### config.mk
export PLATFORM = ihp-sg13g2
export DESIGN_NAME = bot_distributor_flat
export DESIGN_NICKNAME = d
export VERILOG_FILES = /design/src/rtl/bot_distributor_if.sv /design/src/rtl/bot_distributor.sv /design/src/flat_wrapper.sv
export SDC_FILE = /design/constraint.sdc
export NUM_CORES = 1
export LEC_CHECK = 0
export BUFFER_PORTS_ARGS = -buffer_cell sg13g2_buf_2
export CAP_MARGIN = 20
export CORE_MARGIN = 20
export CORE_UTILIZATION = 50
export DETAILED_ROUTE_END_ITERATION = 6
export PLACE_DENSITY = 0.88
export SYNTH_ARGS = -nofsm -noshare
export SYNTH_HDL_FRONTEND = slang
export SYNTH_SLANG_ARGS = --single-unit
### constraint.sdc
create_clock -name clk -period 3.8 [get_ports clk]
set_input_delay 0 -clock clk [delete_from_list [all_inputs] [get_ports clk]]
set_output_delay 0 -clock clk [all_outputs]
set_load 0.1 [all_outputs]
### src/rtl/bot_distributor_if.sv
// Bundles the bot_distributor upstream handshake, the per-pipe fullness inputs
// and the broadcast/write outputs into one interface.
// slave: the distributor side; master: the bot source plus pipe side.
interface bot_distributor_if #(
    parameter int NUM_PIPES        = 4,
    parameter int EXTRA_DATA_WIDTH = 12
);
    logic                          inValid;
    logic                          inReady;
    logic [127:0]                  inBot;
    logic [5:0]                    inValidPermutes;
    logic [EXTRA_DATA_WIDTH-1:0]   inExtraData;
    logic [5*NUM_PIPES-1:0]        fifoFullness;
    logic [NUM_PIPES-1:0]          outWrite;
    logic [127:0]                  outBot;
    logic [5:0]                    outValidPermutes;
    logic [EXTRA_DATA_WIDTH-1:0]   outExtraData;
    logic [31:0]                   botsDistributed;
    logic [31:0]                   stallCycles;

    modport slave (
        input  inValid, inBot, inValidPermutes, inExtraData, fifoFullness,
        output inReady, outWrite, outBot, outValidPermutes, outExtraData,
               botsDistributed, stallCycles
    );

    modport master (
        output inValid, inBot, inValidPermutes, inExtraData, fifoFullness,
        input  inReady, outWrite, outBot, outValidPermutes, outExtraData,
               botsDistributed, stallCycles
    );
endinterface

### src/rtl/bot_distributor.sv
// Spreads one bot stream over NUM_PIPES input modules, picking the least-recently
// granted pipe whose fullness plus in-flight writes is below ALMOST_FULL.
// Latency: one cycle from accept to outWrite pulse. Backpressure: inReady drops
// when no pipe is eligible; it never depends on inValid.
// Ports: clk, rst (async active-low), bus (slave modport: inValid/inReady/inBot/
// inValidPermutes/inExtraData/fifoFullness in; outWrite/out* broadcast/counters out).
module bot_distributor #(
    parameter int NUM_PIPES        = 4,
    parameter int EXTRA_DATA_WIDTH = 12,
    parameter int ALMOST_FULL      = 20,
    parameter int FULLNESS_LAG     = 3
) (
    input logic            clk,
    input logic            rst,
    bot_distributor_if.slave bus
);
    localparam int PW = (NUM_PIPES > 1) ? $clog2(NUM_PIPES) : 1;

    logic [FULLNESS_LAG-1:0]     hist_q [NUM_PIPES];
    logic [7:0]                  eff [NUM_PIPES];
    logic [NUM_PIPES-1:0]        eligible;
    logic [PW-1:0]               ptr_q;
    logic [PW-1:0]               grant;
    logic [PW-1:0]               idx;
    logic                        found;
    logic                        in_ready;
    logic                        accept;
    logic                        wr_en;
    logic [NUM_PIPES-1:0]        wr_next;
    logic [NUM_PIPES-1:0]        out_write_q;
    logic [127:0]                bot_q;
    logic [5:0]                  perm_q;
    logic [EXTRA_DATA_WIDTH-1:0] extra_q;
    logic [31:0]                 dist_cnt_q;
    logic [31:0]                 stall_cnt_q;

    // Effective fullness counts writes already issued but not yet visible in
    // fifoFullness. The history captures a write in the same edge that raises
    // outWrite, so the pipe is covered during all FULLNESS_LAG feedback cycles.
    always_comb begin
        for (int i = 0; i < NUM_PIPES; i++) begin
            eff[i] = 8'(bus.fifoFullness[5*i +: 5]);
            for (int b = 0; b < FULLNESS_LAG; b++) begin
                eff[i] = eff[i] + 8'(hist_q[i][b]);
            end
            eligible[i] = (eff[i] < 8'(ALMOST_FULL));
        end
    end

    // Round-robin search: first eligible pipe at or above the pointer, wrapping.
    always_comb begin
        found = 1'b0;
        grant = '0;
        idx   = '0;
        for (int k = 0; k < NUM_PIPES; k++) begin
            idx = PW'((int'(ptr_q) + k) % NUM_PIPES);
            if (!found && eligible[idx]) begin
                found = 1'b1;
                grant = idx;
            end
        end
    end

    assign in_ready = |eligible;
    assign accept   = bus.inValid & in_ready;
    // A bot with no valid permutation is consumed but written nowhere.
    assign wr_en    = accept & found & (|bus.inValidPermutes);
    assign wr_next  = wr_en ? (NUM_PIPES'(1) << grant) : '0;

    always_ff @(posedge clk or negedge rst) begin
        if (!rst) begin
            out_write_q <= '0;
            bot_q       <= '0;
            perm_q      <= '0;
            extra_q     <= '0;
            ptr_q       <= '0;
            dist_cnt_q  <= '0;
            stall_cnt_q <= '0;
            for (int i = 0; i < NUM_PIPES; i++) begin
                hist_q[i] <= '0;
            end
        end else begin
            out_write_q <= wr_next;
            for (int i = 0; i < NUM_PIPES; i++) begin
                hist_q[i] <= (hist_q[i] << 1) | FULLNESS_LAG'(wr_next[i]);
            end
            if (accept) begin
                bot_q   <= bus.inBot;
                perm_q  <= bus.inValidPermutes;
                extra_q <= bus.inExtraData;
            end
            if (wr_en) begin
                ptr_q      <= (grant == PW'(NUM_PIPES - 1)) ? '0 : grant + PW'(1);
                dist_cnt_q <= dist_cnt_q + 32'd1;
            end
            if (bus.inValid && !in_ready) begin
                stall_cnt_q <= stall_cnt_q + 32'd1;
            end
        end
    end

    assign bus.inReady          = in_ready;
    assign bus.outWrite         = out_write_q;
    assign bus.outBot           = bot_q;
    assign bus.outValidPermutes = perm_q;
    assign bus.outExtraData     = extra_q;
    assign bus.botsDistributed  = dist_cnt_q;
    assign bus.stallCycles      = stall_cnt_q;
endmodule

### src/flat_wrapper.sv
// flat-port wrapper written by rule: the top's interface ports become plain ports
module bot_distributor_flat 
#(
    parameter int NUM_PIPES        = 4,
    parameter int EXTRA_DATA_WIDTH = 12,
    parameter int ALMOST_FULL      = 20,
    parameter int FULLNESS_LAG     = 3
)
  (clk, rst, bus_inValid, bus_inBot, bus_inValidPermutes, bus_inExtraData, bus_fifoFullness, bus_inReady, bus_outWrite, bus_outBot, bus_outValidPermutes, bus_outExtraData, bus_botsDistributed, bus_stallCycles);
  bot_distributor_if #(.NUM_PIPES(NUM_PIPES), .EXTRA_DATA_WIDTH(EXTRA_DATA_WIDTH)) bus_i ();
  input logic clk;
  input logic rst;
  input wire logic [$bits(bus_i.inValid)-1:0] bus_inValid;
  input wire logic [$bits(bus_i.inBot)-1:0] bus_inBot;
  input wire logic [$bits(bus_i.inValidPermutes)-1:0] bus_inValidPermutes;
  input wire logic [$bits(bus_i.inExtraData)-1:0] bus_inExtraData;
  input wire logic [$bits(bus_i.fifoFullness)-1:0] bus_fifoFullness;
  output wire logic [$bits(bus_i.inReady)-1:0] bus_inReady;
  output wire logic [$bits(bus_i.outWrite)-1:0] bus_outWrite;
  output wire logic [$bits(bus_i.outBot)-1:0] bus_outBot;
  output wire logic [$bits(bus_i.outValidPermutes)-1:0] bus_outValidPermutes;
  output wire logic [$bits(bus_i.outExtraData)-1:0] bus_outExtraData;
  output wire logic [$bits(bus_i.botsDistributed)-1:0] bus_botsDistributed;
  output wire logic [$bits(bus_i.stallCycles)-1:0] bus_stallCycles;
  assign bus_i.inValid = bus_inValid;
  assign bus_i.inBot = bus_inBot;
  assign bus_i.inValidPermutes = bus_inValidPermutes;
  assign bus_i.inExtraData = bus_inExtraData;
  assign bus_i.fifoFullness = bus_fifoFullness;
  assign bus_inReady = bus_i.inReady;
  assign bus_outWrite = bus_i.outWrite;
  assign bus_outBot = bus_i.outBot;
  assign bus_outValidPermutes = bus_i.outValidPermutes;
  assign bus_outExtraData = bus_i.outExtraData;
  assign bus_botsDistributed = bus_i.botsDistributed;
  assign bus_stallCycles = bus_i.stallCycles;
  bot_distributor #(.NUM_PIPES(NUM_PIPES), .EXTRA_DATA_WIDTH(EXTRA_DATA_WIDTH), .ALMOST_FULL(ALMOST_FULL), .FULLNESS_LAG(FULLNESS_LAG)) u_core (.clk(clk), .rst(rst), .bus(bus_i));
endmodule
### ihp-sg13g2_excerpts/config.mk
# Some lines of ihp-sg13g2/config.mk
# A value set with ?= is a default, which the design's own settings replace.
export DONT_USE_CELLS += \
sg13g2_lgcp_1 \
sg13g2_sighold \
sg13g2_slgcp_1 \
sg13g2_dfrbp_2
export CORE_MARGIN ?= 17.5
export PLACE_DENSITY ?= 0.65
export MIN_ROUTING_LAYER    ?= Metal2
export MAX_ROUTING_LAYER    ?= Metal5
### ihp-sg13g2_excerpts/tech.lef
# Some lines of ihp-sg13g2/lef/sg13g2_tech.lef
LAYER Metal2
  TYPE ROUTING ;
  DIRECTION VERTICAL ;
  PITCH 0.48 ;
  WIDTH 0.20 ;
END Metal2
LAYER Metal3
  TYPE ROUTING ;
  DIRECTION HORIZONTAL ;
  PITCH 0.42 ;
  WIDTH 0.20 ;
END Metal3
LAYER Metal4
  TYPE ROUTING ;
  DIRECTION VERTICAL ;
  PITCH 0.48 ;
  WIDTH 0.20 ;
END Metal4
LAYER Metal5
  TYPE ROUTING ;
  DIRECTION HORIZONTAL ;
  PITCH 0.42 ;
  WIDTH 0.20 ;
END Metal5
# Some lines of ihp-sg13g2/lef/sg13g2_stdcell.lef
SITE CoreSite
  CLASS CORE ;
  SIZE 0.48 BY 3.78 ;
END CoreSite
### ihp-sg13g2_excerpts/setRC.tcl
# Some lines of ihp-sg13g2/setRC.tcl
# kohm/um and pF/um, for estimates until the routed wires are extracted.
set_layer_rc -layer Metal2 -resistance 2.53519E-03 -capacitance 1.69121E-04
set_layer_rc -layer Metal3 -resistance 1.54329E-03 -capacitance 1.82832E-04
set_layer_rc -layer Metal4 -resistance 6.31424E-04 -capacitance 1.66454E-04
set_layer_rc -layer Metal5 -resistance 6.84051E-04 -capacitance 8.57431E-05
set_wire_rc -signal -resistance 2.07259E-03 -capacitance 1.73072E-04
set_wire_rc -clock -resistance 2.48603E-03 -capacitance 1.44812E-04
### ihp-sg13g2_excerpts/cells.lib
/* An excerpt, not the whole library; the values are those that the flow read. Cells: for some kinds
   of gate, the type with the most instances after synthesis of the first run. Some cells of the
   worst setup path after synthesis of the first run are included. Some of that path's arcs have
   their delay table, with only the index points near the path's slews and loads. Everything else is
   left out. */
/* ihp-sg13g2/lib/sg13g2_stdcell_typ_1p20V_25C.lib */
library (sg13g2_stdcell_typ_1p20V_25C) {
  delay_model : table_lookup;
  capacitive_load_unit (1,pf);
  leakage_power_unit : "1pW";
  time_unit : "1ns";
  voltage_unit : "1V";
  nom_temperature : 25;
  nom_voltage : 1.2;
  operating_conditions (sg13g2_stdcell_typ_1p20V_25C) {
    process : 1;
    temperature : 25;
    voltage : 1.2;
  }
  lu_table_template (TIMING_DELAY_7x7ds1) {
    variable_1 : input_net_transition;
    variable_2 : total_output_net_capacitance;
  }
  cell (sg13g2_and2_1) {
    area : 9.072;
    cell_leakage_power : 137.61;
    pin (X) {
      direction : "output";
      function : "(A*B)";
    }
    pin (A) {
      direction : "input";
      capacitance : 0.00254256;
    }
    pin (B) {
      direction : "input";
      capacitance : 0.00253612;
    }
  }
  cell (sg13g2_and2_2) {
    area : 10.8864;
    pin (X) {
      direction : "output";
      function : "(A*B)";
      timing () {
        related_pin : "B";
        timing_sense : positive_unate;
        timing_type : combinational;
        cell_rise (TIMING_DELAY_7x7ds1) {
          index_1 ("0.0186, 0.0966");
          index_2 ("0.001, 0.0468, 0.078");
          values ( \
            "0.0863817, 0.164218, 0.208246", \
            "0.119986, 0.198528, 0.24261" \
          );
        }
      }
    }
    pin (A) {
      direction : "input";
      capacitance : 0.00253864;
    }
    pin (B) {
      direction : "input";
      capacitance : 0.00255322;
    }
  }
  cell (sg13g2_buf_8) {
    area : 23.5872;
    pin (X) {
      direction : "output";
      function : "A";
      timing () {
        related_pin : "A";
        timing_sense : positive_unate;
        timing_type : combinational;
        cell_rise (TIMING_DELAY_7x7ds1) {
          index_1 ("0.174, 0.3294");
          index_2 ("0.001, 0.1872");
          values ( \
            "0.118276, 0.194256", \
            "0.153844, 0.234287" \
          );
        }
      }
    }
    pin (A) {
      direction : "input";
      capacitance : 0.00856578;
    }
  }
  cell (sg13g2_dfrbpq_1) {
    area : 48.9888;
    cell_leakage_power : 510.516;
    pin (Q) {
      direction : "output";
      function : "IQ";
      timing () {
        related_pin : "CLK";
        timing_sense : non_unate;
        timing_type : rising_edge;
        cell_rise (TIMING_DELAY_7x7ds1) {
          index_1 ("0.0186, 0.0966");
          index_2 ("0.108, 0.18");
          values ( \
            "0.456284, 0.655461", \
            "0.494267, 0.693571" \
          );
        }
      }
    }
    pin (CLK) {
      direction : "input";
      capacitance : 0.00276968;
    }
    pin (D) {
      direction : "input";
      capacitance : 0.00141962;
    }
    pin (RESET_B) {
      direction : "input";
      capacitance : 0.00508666;
    }
    ff (IQ,IQN) {
      clear : "RESET_B'";
      clocked_on : "CLK";
      next_state : "D";
    }
  }
  cell (sg13g2_mux2_1) {
    area : 18.144;
    cell_leakage_power : 246.339;
    pin (X) {
      direction : "output";
      function : "(!S*A0)+(S*A1)";
    }
    pin (A0) {
      direction : "input";
      capacitance : 0.00278055;
    }
    pin (A1) {
      direction : "input";
      capacitance : 0.00288461;
    }
    pin (S) {
      direction : "input";
      capacitance : 0.00505031;
    }
  }
  cell (sg13g2_nand2_1) {
    area : 7.2576;
    cell_leakage_power : 81.2456;
    pin (Y) {
      direction : "output";
      function : "!(A*B)";
    }
    pin (A) {
      direction : "input";
      capacitance : 0.00288593;
    }
    pin (B) {
      direction : "input";
      capacitance : 0.00297812;
    }
  }
  cell (sg13g2_nor4_2) {
    area : 21.7728;
    pin (Y) {
      direction : "output";
      function : "!(A+B+C+D)";
      timing () {
        related_pin : "C";
        timing_sense : negative_unate;
        timing_type : combinational;
        cell_rise (TIMING_DELAY_7x7ds1) {
          index_1 ("0.174, 0.3294");
          index_2 ("0.001, 0.0468, 0.078");
          values ( \
            "0.13108, 0.416917, 0.602156", \
            "0.153907, 0.466131, 0.653109" \
          );
        }
      }
    }
    pin (A) {
      direction : "input";
      capacitance : 0.00575888;
    }
    pin (B) {
      direction : "input";
      capacitance : 0.00571716;
    }
    pin (C) {
      direction : "input";
      capacitance : 0.00567206;
    }
    pin (D) {
      direction : "input";
      capacitance : 0.00553397;
    }
  }
  cell (sg13g2_xnor2_1) {
    area : 14.5152;
    cell_leakage_power : 194.767;
    pin (Y) {
      direction : "output";
      function : "!(A^B)";
    }
    pin (A) {
      direction : "input";
      capacitance : 0.00562179;
    }
    pin (B) {
      direction : "input";
      capacitance : 0.00508831;
    }
  }
}
Word level (Yosys, flattened, before mapping)
Cells that the tools add are included.

Reductions and logical operators: 10. Shifts and indexed selects: 1. Bitwise gates (word level): 7. Multiply operators: 0. $add $sub $neg: 18. Muxes and demuxes: 18. Div/mod/pow operators: 0. Order comparisons: 8. Equal/unequal tests: 1.

Operator list (count): 32-bit by 1-bit adder with 32-bit output, second input constant (2); 8-bit by 1-bit adder with 8-bit output (8); 8-bit by 5-bit < comparator with 1-bit output, second input constant (4); 5-bit by 1-bit adder with 6-bit output (4); 2-bit by 3-bit < comparator with 1-bit output, second input constant (4); 3-bit by 1-bit OR with 3-bit output (4); 2-bit 2-to-1 mux (5); 1-bit binary-select mux with 2-bit select (4); 1-bit 2-to-1 mux (8); 6-bit OR reduction (1); 2-bit by 1-bit adder with 2-bit output, second input constant (2); 2-bit adder, second input constant (2); 1-bit logical AND (4); 1-bit zero test (4); 4-bit 2-to-1 mux (1); 4-bit OR reduction (1); 1-bit by 2-bit left shift with 4-bit output, first input constant (1); 1-bit AND (3); 2-bit equality test, second input constant (1).

Word-level logic and storage cells: 74. Memory bits (read-only): 0. Memory bits (writable): 0. Register bits: 228. Memories: 0. Bits in latches: 0.

Longest topological paths before layout
Gate-level depths: netlist of the first run.

Word-level depth: 20. Mapped depth: 10.

Least setup slack after synthesis of the first run
No wires, ideal clock.

Kind: reg2reg. From: register u_core.stall_cnt_q[4] (netlist: u_core.bus.stallCycles[4]). To: register u_core.stall_cnt_q[24] (netlist: u_core.bus.stallCycles[24]). Setup time: 0.138 ns. Stages on the path, launching flop included: 9. Buffers on the path: 1. Path slack: 1.801 ns. Data arrival time: 1.861 ns. Cell sequence: dfrbpq_1 and4_2 and4_2 and2_2 nand4_1 nor4_2 buf_8 nand4_1 xnor2_1.

Word-level cells in the longest chain between the ends: 1.

RTL lines: from (decl) (RTL line bot_distributor.sv:35) `logic [31:0] stall_cnt_q;`; from (signal assigned) (RTL line bot_distributor.sv:97) `stall_cnt_q <= stall_cnt_q + 32'd1;`; 32-bit by 1-bit adder with 32-bit output (RTL line bot_distributor.sv:97).

No other way between the ends. A chain may end at the register's enable or synchronous reset.

Worst setup path after layout of the first run
From: register u_core.hist_q[3] (netlist name). To: register u_core.bot_q[73] (netlist: u_core.bus.outBot[73]).

Word-level cells in the longest chain between the ends: 6.

RTL lines: from (decl) (RTL line bot_distributor.sv:19) `logic [FULLNESS_LAG-1:0] hist_q [NUM_PIPES];`; from (signal, indexed assignment) (RTL line bot_distributor.sv:85) `hist_q[i] <= (hist_q[i] << 1) | FULLNESS_LAG'(wr_next[i]);`; 5-bit by 1-bit adder with 6-bit output (RTL line bot_distributor.sv:44) `eff[i] = eff[i] + 8'(hist_q[i][b]);`; 8-bit by 1-bit adder with 8-bit output (2 in a row) (RTL line bot_distributor.sv:44); 8-bit by 5-bit < comparator with 1-bit output (RTL line bot_distributor.sv:46) `eligible[i] = (eff[i] < 8'(ALMOST_FULL));`; 4-bit OR reduction (RTL line bot_distributor.sv:64) `assign in_ready = |eligible;`; 1-bit AND (RTL line bot_distributor.sv:65) `assign accept = bus.inValid & in_ready;`; to (signal assigned) (RTL line bot_distributor.sv:88) `bot_q <= bus.inBot;`; to (decl) (RTL line bot_distributor.sv:31) `logic [127:0] bot_q;`.

No other way between the ends.

The excerpt's cells in the synthesized netlist of the first run
Cells by type: dfrbpq_1 (count 224, total area 10973.5 µm²); mux2_1 (count 147, total area 2667.2 µm²); xnor2_1 (count 50, total area 725.8 µm²); nand2_1 (count 28, total area 203.2 µm²); and2_1 (count 20, total area 181.4 µm²); buf_8 (count 2, total area 47.2 µm²); nor4_2 (count 2, total area 43.5 µm²); and2_2 (count 1, total area 10.9 µm²); types not in the excerpt (24) (count 170, total area 1749.0 µm²); all cells (count 644, total area 16601.7 µm²).

Cell delays on the worst setup path before layout of the first run
No wires, ideal clock.

Kind: reg2reg. Clock arrival at the launching flip-flop: 0.0000 ns.

Arcs: dfrbpq_1 (arc CLK->Q, transitions rise->rise, input slew 0.0000 ns, load 0.1169 pF, cell delay 0.4719 ns, output arrival 0.4719 ns); and4_2 (arc A->X, transitions rise->rise, input slew 0.4782 ns, load 0.0119 pF, cell delay 0.3038 ns, output arrival 0.7757 ns); and4_2 (arc D->X, transitions rise->rise, input slew 0.0729 ns, load 0.0088 pF, cell delay 0.2048 ns, output arrival 0.9806 ns); and2_2 (arc B->X, transitions rise->rise, input slew 0.0669 ns, load 0.0093 pF, cell delay 0.1215 ns, output arrival 1.1020 ns); nand4_1 (arc D->Y, transitions rise->fall, input slew 0.0545 ns, load 0.0110 pF, cell delay 0.1753 ns, output arrival 1.2773 ns); nor4_2 (arc C->Y, transitions fall->rise, input slew 0.2207 ns, load 0.0118 pF, cell delay 0.2074 ns, output arrival 1.4847 ns); buf_8 (arc A->X, transitions rise->rise, input slew 0.1783 ns, load 0.0332 pF, cell delay 0.1324 ns, output arrival 1.6172 ns); nand4_1 (arc D->Y, transitions rise->fall, input slew 0.0371 ns, load 0.0051 pF, cell delay 0.1215 ns, output arrival 1.7387 ns); xnor2_1 (arc B->Y, transitions fall->fall, input slew 0.1599 ns, load 0.0014 pF, cell delay 0.1228 ns, output arrival 1.8614 ns).

Data arrival time: 1.8614 ns. Data required time: 3.6624 ns. Path slack: 1.8010 ns.

==> metrics.txt, run 1 <==
Multi-input gate area=0.005276 sq mm; Post-Syn Nets=813; row cnt=47; CTS HTree Levels=2; most common cell after layout, fill and taps aside=buf_2; Seq cells post-synth=224; full die area=0.04938 sq mm; Hold Path Class=primary input to asynchronous set/reset pin; final setup vio count=0; Final Hold Violating Endpoints=0; final setup TNS=0 ps; Ports=384; max-fanout violation count=0; Worst Setup SP=u_core.hist_q[3]$_DFF_PN0_; Vert. Die Dim=222.2 um; Worst Skew=12.56 ps; Vias per Instance=6.277; Seq/Total Area, Yosys=0.6610; Routed WL=50060 um; Die Width=222.2 um; grt total ovfl=0; DR pass1 iterations=4; gpl congestion=0.6017; number of fill cells=1136; via count=7784; Worst slew margin=0.8537; crit path kind=register to register; Netlist cell types=32; synthesized area=0.01660 sq mm; Synth Instances=644; first-pass GRT wire length=70470 um; remaining antenna violation count after routing=0; CTS buffer count=33; maximum clock insertion buffer count=3; layout cell share with drive strength beyond 1=0.3444; HPWL Detailed=31490 um; Reg area=0.01097 sq mm; pin count of the biggest net entering global routing=9; Worst R2R End=u_core.bus.outBot[73]$_DFFE_PN0P_; FF-to-FF Start=u_core.hist_q[3]$_DFF_PN0_; DRC viols=0; Setup crit end kind=register; Setup WS pre-CTS=1692 ps; post-layout min period=2293 ps; Initial Utilization=0.5137; RSZ-0062 raised after global routing=no; post-synthesis compound-gate area fraction=0.01978; DR WL/cell=40.37 um; Simple-Gate Fraction of Synth Area=0.08142; WP data required=3980 ps; P_leak=0.7795 uW; final setup margin=1507 ps; initial antenna violation count=0; MaxCap Viol Count=0; XOR/XNOR share of the synthesized area=0.05596; vias in the first global route=8023; Worst Tran Pin Value=366.8 ps; Core Box Area=0.03232 sq mm; fmax=436.1 MHz; initial drt markers=476; reg2reg path depth=9; Post-synth top flop=dfrbpq_1; status=finished clean; VDD IR-drop max=4.335 mV; Power Total=6800 uW; root buffer cell=buf_8; # port buffers=383; FF-to-FF setup slack=1510 ps; ANT cells=0; Arr. time, crit path=2470 ps; NumNets Final=1411; Num Clock Sinks=224; period utilization=0.6035; post_cts resized=0; Syn Area/Cell=25.78 sq um; most frequent cells in the layout=buf_2 (383), dfrbpq_1 (224), mux2_1 (147), dlygate4sd3_1 (147), buf_1 (63); largest family of logic cells by synthesized area=multiplexers; Clk Latency, worst-skew pair=300 ps; final count of pins violating max slew=0; synth warn=1; CTS tree=built; CP Max Fanout=8; Well Taps=0; mux share of post-synthesis cell area=0.1607; synth-to-layout area growth=44.74%; GRT Total Usage=0.1312; total power per unit cell area=283.0 mW/mm^2; CP Launch Type=register; clock transition at the registers of the reported paths=30 ps
per-layer routing:
metal / track usage / wire (um)
Metal2: 0.3622 / 28560
Metal3: 0.1687 / 18470
Metal4: 0.01770 / 3028
Metal5: 0 / 0
state kept, by name, indices dropped and copies added (netlist names):
register                     flops
u_core.bus.outExtraData         12
u_core.ptr_q                     2
u_core.hist_q                   12
u_core.bus.outBot              128
u_core.bus.botsDistributed      32
u_core.bus.outValidPermutes      6
u_core.bus.stallCycles          32
per-stage QoR:
stage | hold slack [ps] | instance area [sq um] | util | instances
2_1_floorplan | 97.01 | 16600 | - | 644
3_5_place_dp | 189.4 | 20240 | 0.6263 | 1060
4_1_cts | 60.01 | 24030 | 0.7435 | 1240
6_report | 114.8 | 24030 | 0.7435 | 1240
3_3_place_gp | 188.0 | 20240 | 0.6263 | 1060
5_1_grt | 86.35 | 24030 | 0.7435 | 1240
power breakdown:
group          switching, uW  total [uW]  internal, uW
clock                    681        1840          1160
sequential               127        3570          3440
combinational           1000        1390           389
worst max path at each step:
stage | to | slack [ps] | cells past startpoint
after floorplan | u_core.bus.stallCycles[24]$_DFFE_PN0P_ | 1800 | 8
after global placement | u_core.bus.outBot[14]$_DFFE_PN0P_ | 1800 | 9
after detailed placement | u_core.bus.outBot[76]$_DFFE_PN0P_ | 1690 | 9
after CTS | u_core.bus.outBot[73]$_DFFE_PN0P_ | 1620 | 9
after global routing | u_core.bus.outBot[73]$_DFFE_PN0P_ | 1390 | 9
final | u_core.bus.outBot[73]$_DFFE_PN0P_ | 1510 | 9
cells in the mapped netlist, types with 9 or more instances:
cell | n | area (sq um)
mux2_1 | 147 | 2667
nand4_1 | 16 | 174.2
inv_1 | 9 | 48.99
nor3_1 | 9 | 81.65
nand3_1 | 26 | 235.9
xnor2_1 | 50 | 725.8
dfrbpq_1 | 224 | 10970
nand2_1 | 28 | 203.2
xor2_1 | 14 | 203.2
buf_2 | 19 | 172.4
nor2_1 | 10 | 72.58
and2_1 | 20 | 181.4
cell type report:
| type | count | share of cell area |
|---|---|---|
| multi-input cells | 380 | 0.2196 |
| clock buffers | 33 | 0.05776 |
| flip-flops and latches | 224 | 0.4567 |
| inverters | 10 | 0.002492 |
| repair buffers | 593 | 0.2635 |
worst max-delay path, cell delays in order (launching register included):
cell,delay (ps)
dfrbpq_1,220
a21o_1,150
a221oi_1,250
a21oi_2,160
and4_1,150
nor2_2,210
buf_1,260
buf_1,290
buf_1,260
mux2_1,220
cell families after synthesis:
family,count (synthesis)
buffers and inverters,40
XOR/XNOR,64
flip-flops,224
AO/OA/AOI/OAI,29
multiplexers,147
AND/OR/NAND/NOR,140
timing repair:
item | in CTS | in global routing
endpoints found under the hold margin | 147 | 0
hold buffers | 147 | 0
setup buffers | 0 | 0
(Power assumes the default switching activity.)
==> run 2: changes to the inputs <==
CORE_UTILIZATION = 45   (was 50)
PLACE_DENSITY = 0.84   (was 0.88)
clock period = 1.9 ns   (was 3.8 ns; I/O delays follow)
==> metrics.txt, run 2 (synthesis results as in run 1) <==
cell depth of the worst setup path=9 (unchanged); Well Taps=0 (unchanged); fmax=561.8 MHz (+29%); Final Non-Filler Cells=1254 (+1.1%); CTS HTree Levels=2 (unchanged); pin count of the biggest net entering global routing=9 (unchanged); final count of pins violating max slew=0 (unchanged); CTS tree=built; Setup crit end kind=register; row cnt=50 (+6.4%); Ports=384 (unchanged); Hold Path Class=primary input to asynchronous set/reset pin; Power Total=13520 uW (+99%); combinational power share=0.207 (+0.002); vias in the first global route=7905 (-1.5%); max incr delay on CP=210 ps (-80 ps); Clock power frac=0.268 (-0.003); WHS=120.4 ps (+5.584 ps); maximum clock insertion buffer count=3 (unchanged); Worst slew margin=0.8637 (+0.009966); switching share of power=0.2609 (-0.005199); crit path kind=register to register; Seq pwr share=0.525 (about the same); CP Launch Type=register; internal power=9992 uW (+100%); HPWL Detailed=32300 um (+2.6%); grt total ovfl=0 (unchanged); full die area=0.05386 sq mm (+9.1%); ANT cells=0 (unchanged); Vias per Instance=6.004 (-4.4%); P_leak=1.003 uW (+29%); Vert. Die Dim=232.1 um (+4.4%); most common cell after layout, fill and taps aside=buf_2; status=finished clean; DR WL/cell=37.50 um (-7.1%); Num Clock Sinks=224 (unchanged); Worst R2R End=u_core.bus.outBot[111]$_DFFE_PN0P_; FF-to-FF setup slack=120 ps (-1390 ps); VDD IR-drop max=10.18 mV (+130%); final setup TNS=0 ps (unchanged); GRT Total Usage=0.1117 (-0.01951); Worst Skew=7.090 ps (-5.466 ps); CTS buffer count=33 (unchanged); number of flip-flops in the largest register=128 (unchanged); layout cell share with drive strength beyond 1=0.3573 (+0.01290); max-fanout violation count=0 (unchanged); DRC viols=0 (unchanged); DR pass1 iterations=4 (unchanged); clock transition at the registers of the reported paths=30 ps (about the same); Critical Path Sink=u_core.bus.outBot[111]$_DFFE_PN0P_; slowest CP cell=dfrbpq_1; CP Max Fanout=8 (unchanged); final setup vio count=0 (unchanged); delay-heaviest family, CP=buffers and inverters; Final Hold Violating Endpoints=0 (unchanged); Initial Utilization=0.4586 (-0.05502); FF-to-FF Start=u_core.hist_q[3]$_DFF_PN0_; Arr. time, crit path=1960 ps (-510 ps); via count=7529 (-3.3%); reg2reg path depth=9 (unchanged); Core Box Area=0.03620 sq mm (+12%); Worst Setup SP=u_core.hist_q[3]$_DFF_PN0_; WP data required=2080 ps (-1900 ps); total power per unit cell area=558.3 mW/mm^2 (+97%); Clk Latency, worst-skew pair=300 ps (about the same); synth-to-layout area growth=45.88%; initial drt markers=570 (+20%); Routed WL=47030 um (-6.1%); initial antenna violation count=0 (unchanged); Worst Tran Pin Value=341.8 ps (-24.99 ps); MaxCap Viol Count=0 (unchanged); first-pass GRT wire length=67550 um (-4.1%); Die Width=232.1 um (+4.4%); critical path cell sequence=a21o_1 > a221oi_1 > a21oi_2 > and4_2 > nor2_2 > buf_8 > buf_1 > buf_4 > mux2_1; total setup buffers inserted after CTS=0 (unchanged); root buffer cell=buf_8; period utilization=0.9368 (+0.3333); Psw=3528 uW (+95%); most frequent cells in the layout=buf_2 (395), dfrbpq_1 (220), mux2_1 (147), dlygate4sd3_1 (147), buf_1 (61); remaining antenna violation count after routing=0 (unchanged); # port buffers=383 (unchanged); NumNets Final=1425 (+0.99%); gpl congestion=0.6170 (+2.5%); post-layout min period=1780 ps (-513.4 ps); Inst Count DP=1074 (+1.3%); Worst Path Buf+Inv=3 (unchanged)
## run 2: power groups by stage
| stage | Clock, uW | Sequential (uW) | Combinational [uW] |
|---|---|---|---|
| after detailed placement | 0 | 7130 | 2570 |
| after floorplan | 0 | 8500 | 464 |
| after CTS | 3620 | 7090 | 2760 |
| after global routing | 3800 | 7140 | 2880 |
| final | 3620 | 7100 | 2800 |
| after global placement | 0 | 7120 | 2530 |
## run 2: final cells by class
class	count	area, sq um
Timing Repair Buffer	607	6512
Sequential cell	224	10980
Clock buffer	33	1388
Fill cell	1475	11980
Multi-Input combinational cell	380	5278
Inverter	10	59.88
## run 2: worst min path at each step
stage                   start  slack, ps                                   endpoint
6_report                  rst        120  u_core.bus.botsDistributed[7]$_DFFE_PN0P_
5_1_grt                   rst        110  u_core.bus.botsDistributed[7]$_DFFE_PN0P_
4_1_cts                   rst        110  u_core.bus.botsDistributed[7]$_DFFE_PN0P_
3_5_place_dp    bus_inBot[66]        190          u_core.bus.outBot[66]$_DFFE_PN0P_
3_3_place_gp   bus_inBot[121]        190         u_core.bus.outBot[121]$_DFFE_PN0P_
2_1_floorplan             rst        100  u_core.bus.botsDistributed[0]$_DFFE_PN0P_
## run 2: worst register-to-register path, stage by stage, from the launching register on
cell and delay (ps):
dfrbpq_1 210, a21o_1 140, a221oi_1 200, a21oi_2 140, and4_2 200, nor2_2 90
buf_8 100, buf_1 190, buf_4 200, mux2_1 190
## run 2: what timing repair did
item / 4_1_cts / 5_1_grt
gates resized for setup: 0 / 4
hold endpoints to repair: 147 / 0
hold buffers: 147 / 0
endpoints found under the setup margin: 0 / 94
## run 2: layer usage
metal | vias up | global-route usage | routed length, um
Metal4 | 0 | 0.008227 | 2106
Metal2 | 3628 | 0.3043 | 26640
Metal5 | - | 0 | 0
Metal1 | 3666 | - | -
Metal3 | 235 | 0.1523 | 18280
## run 2: per-stage QoR
stage	setup WS, ps	cell area [sq um]	util
floorplan	70.36	16610	-
global placement	145.2	20420	0.5641
detailed placement	40.48	20420	0.5641
CTS	38.90	24210	0.6688
global route	-2.609	24220	0.6691
finish	120.1	24220	0.6691
==> run 3: changes to the inputs <==
PLACE_DENSITY = not set   (was 0.84)
PLACE_DENSITY_LB_ADDON = 0.05   (was not set)
==> metrics.txt, run 3 (synthesis results as in run 1) <==
status=finished clean; most common cell after layout, fill and taps aside=buf_2; pin count of the biggest net entering global routing=9 (unchanged); max-fanout violation count=0 (unchanged); crit path kind=register to register; Clk Latency, worst-skew pair=300 ps (about the same); initial antenna violation count=0 (unchanged); Clock power frac=0.269 (about the same); Worst slew margin=0.8774 (+0.01367); GRT Total Usage=0.09913 (-0.01256); Worst Tran Pin Value=307.5 ps (-34.27 ps); NumNets Final=1424 (-0.070%); WHS=144.8 ps (+24.38 ps); most frequent cells in the layout=buf_2 (396), dfrbpq_1 (220), dlygate4sd3_1 (148), mux2_1 (147), buf_1 (56); final setup vio count=0 (unchanged); DP Area=0.02045 sq mm (+0.14%); Num Clock Sinks=224 (unchanged); post_cts resized=0 (unchanged); Final Non-Filler Cells=1253 (-0.080%); first-pass GRT wire length=60430 um (-11%); synth-to-layout area growth=46.09%; Worst Skew=5.831 ps (-1.259 ps); ANT cells=0 (unchanged); Setup crit end kind=register; Vert. Die Dim=232.1 um (unchanged); number of fill cells=1534 (+4.0%); CTS HTree Levels=2 (unchanged); Inst Count DP=1072 (-0.19%); VDD IR-drop max=10.08 mV (-1.0%); DR WL/cell=33.40 um (-11%); combinational power share=0.205 (-0.002); DR pass1 iterations=4 (unchanged); P_leak=0.9874 uW (-1.5%); HPWL Detailed=31250 um (-3.2%); remaining antenna violation count after routing=0 (unchanged); Worst Path Buf+Inv=3 (unchanged); Ports=384 (unchanged); Final Hold Violating Endpoints=0 (unchanged); max incr delay on CP=210 ps (about the same); critical path cell sequence=a21o_1 > a221oi_1 > a21oi_2 > and4_1 > nor2_2 > buf_8 > buf_1 > buf_2 > mux2_1; Well Taps=0 (unchanged); grt total ovfl=0 (unchanged); # port buffers=383 (unchanged); root buffer cell=buf_8; row cnt=50 (unchanged); final setup TNS=0 ps (unchanged); Seq pwr share=0.526 (about the same); final instance area=0.02425 sq mm (+0.14%); switching share of power=0.2573 (-0.003616); Routed WL=41850 um (-11%); full die area=0.05386 sq mm (unchanged); gpl congestion=0.6167 (about the same); Vias per Instance=5.598 (-6.8%); Hold Path Class=primary input to register; DRC viols=0 (unchanged); Psw=3464 uW (-1.8%); Initial Utilization=0.4586 (unchanged); WP data required=2070 ps (about the same); initial drt markers=321 (-44%); via count=7014 (-6.8%); CP Launch Type=register; number of flip-flops in the largest register=128 (unchanged); delay-heaviest family, CP=compound AO/OA/AOI/OAI gates; MaxCap Viol Count=0 (unchanged); fmax=564.0 MHz (+0.39%); Core Box Area=0.03620 sq mm (unchanged); Arr. time, crit path=1950 ps (about the same); RSZ-0062 raised after global routing=no; CTS buffer count=33 (unchanged); Die Width=232.1 um (unchanged); clock transition at the registers of the reported paths=30 ps (about the same); CP Max Fanout=8 (unchanged); period utilization=0.9331 (-0.003639); slowest CP cell=dfrbpq_1; post-layout min period=1773 ps (-6.914 ps); layout cell share with drive strength beyond 1=0.3591 (+0.001881); final count of pins violating max slew=0 (unchanged); maximum clock insertion buffer count=3 (unchanged); total power per unit cell area=555.1 mW/mm^2 (-0.58%); vias in the first global route=7600 (-3.9%); CTS tree=built; internal power=9997 uW (about the same)
-- run 3: cell count changes in the layout (fill, tap and decap cells not counted) --
| cell | change |
|---|---|
| buf_8 | +2 |
| and4_1 | +1 |
| buf_1 | -5 |
| and4_2 | -1 |
| buf_2 | +1 |
| dlygate4sd3_1 | +1 |
-- run 3: metrics by stage --
step	setup slack (ps)	util	total power, uW
floorplan	70.36	-	8968
global placement	177.6	0.5649	9681
detailed placement	142.9	0.5649	9687
CTS	130.6	0.6700	13500
global route	3.161	0.6700	13800
finish	127.0	0.6700	13460
-- run 3: power groups by stage --
stage | logic [uW] | registers (uW) | clock network [uW]
CTS | 2760 | 7080 | 3660
detailed placement | 2570 | 7120 | 0
global placement | 2560 | 7120 | 0
finish | 2760 | 7080 | 3620
global route | 2860 | 7120 | 3820
floorplan | 464 | 8500 | 0
-- run 3: final cells by class --
cell class	count	area (sq um)	area share
multi-input cells	380	5276	0.2176
flip-flops and latches	224	10980	0.4528
clock buffers	33	1388	0.05723
inverters	10	59.88	0.002469
repair buffers	606	6548	0.2700
-- run 3: per-layer routing --
metal	wire, um	global-route usage	up-vias	part of all wire
Metal5	7	0	-	0.00017
Metal4	1012	0.003791	2	0.024
Metal3	18960	0.1605	89	0.45
Metal2	21870	0.2412	3267	0.52
Metal1	-	-	3656	-
-- run 3: path summary, 6_finish.rpt --
kind | start | endpoint | slack [ps] | depth (start not counted)
worst max-delay path | u_core.hist_q[3]$_DFF_PN0_ | u_core.bus.outBot[101]$_DFFE_PN0P_ | 130 | 9
worst min-delay path | bus_fifoFullness[14] | u_core.ptr_q[1]$_DFFE_PN0P_ | 140 | 6
worst max register to register | u_core.hist_q[3]$_DFF_PN0_ | u_core.bus.outBot[101]$_DFFE_PN0P_ | 130 | 9
worst min register to register | u_core.hist_q[10]$_DFF_PN0_ | u_core.hist_q[11]$_DFF_PN0_ | 210 | 0
max in group asynchronous | rst | u_core.bus.outBot[97]$_DFFE_PN0P_ | 880 | 5
min in group asynchronous | rst | u_core.bus.botsDistributed[25]$_DFFE_PN0P_ | 340 | 2
-- run 3: what timing repair did --
item | in CTS | in global routing
setup buffers | 0 | 0
hold buffers | 148 | 0
hold endpoints to repair | 148 | 0
setup endpoints to repair | 0 | 0
-- run 3: worst min-delay path, stage by stage --
cell and delay (ps):
buf_2 50, inv_1 50, a21oi_2 80, and2_1 110, nor3_1 40, a21o_1 80
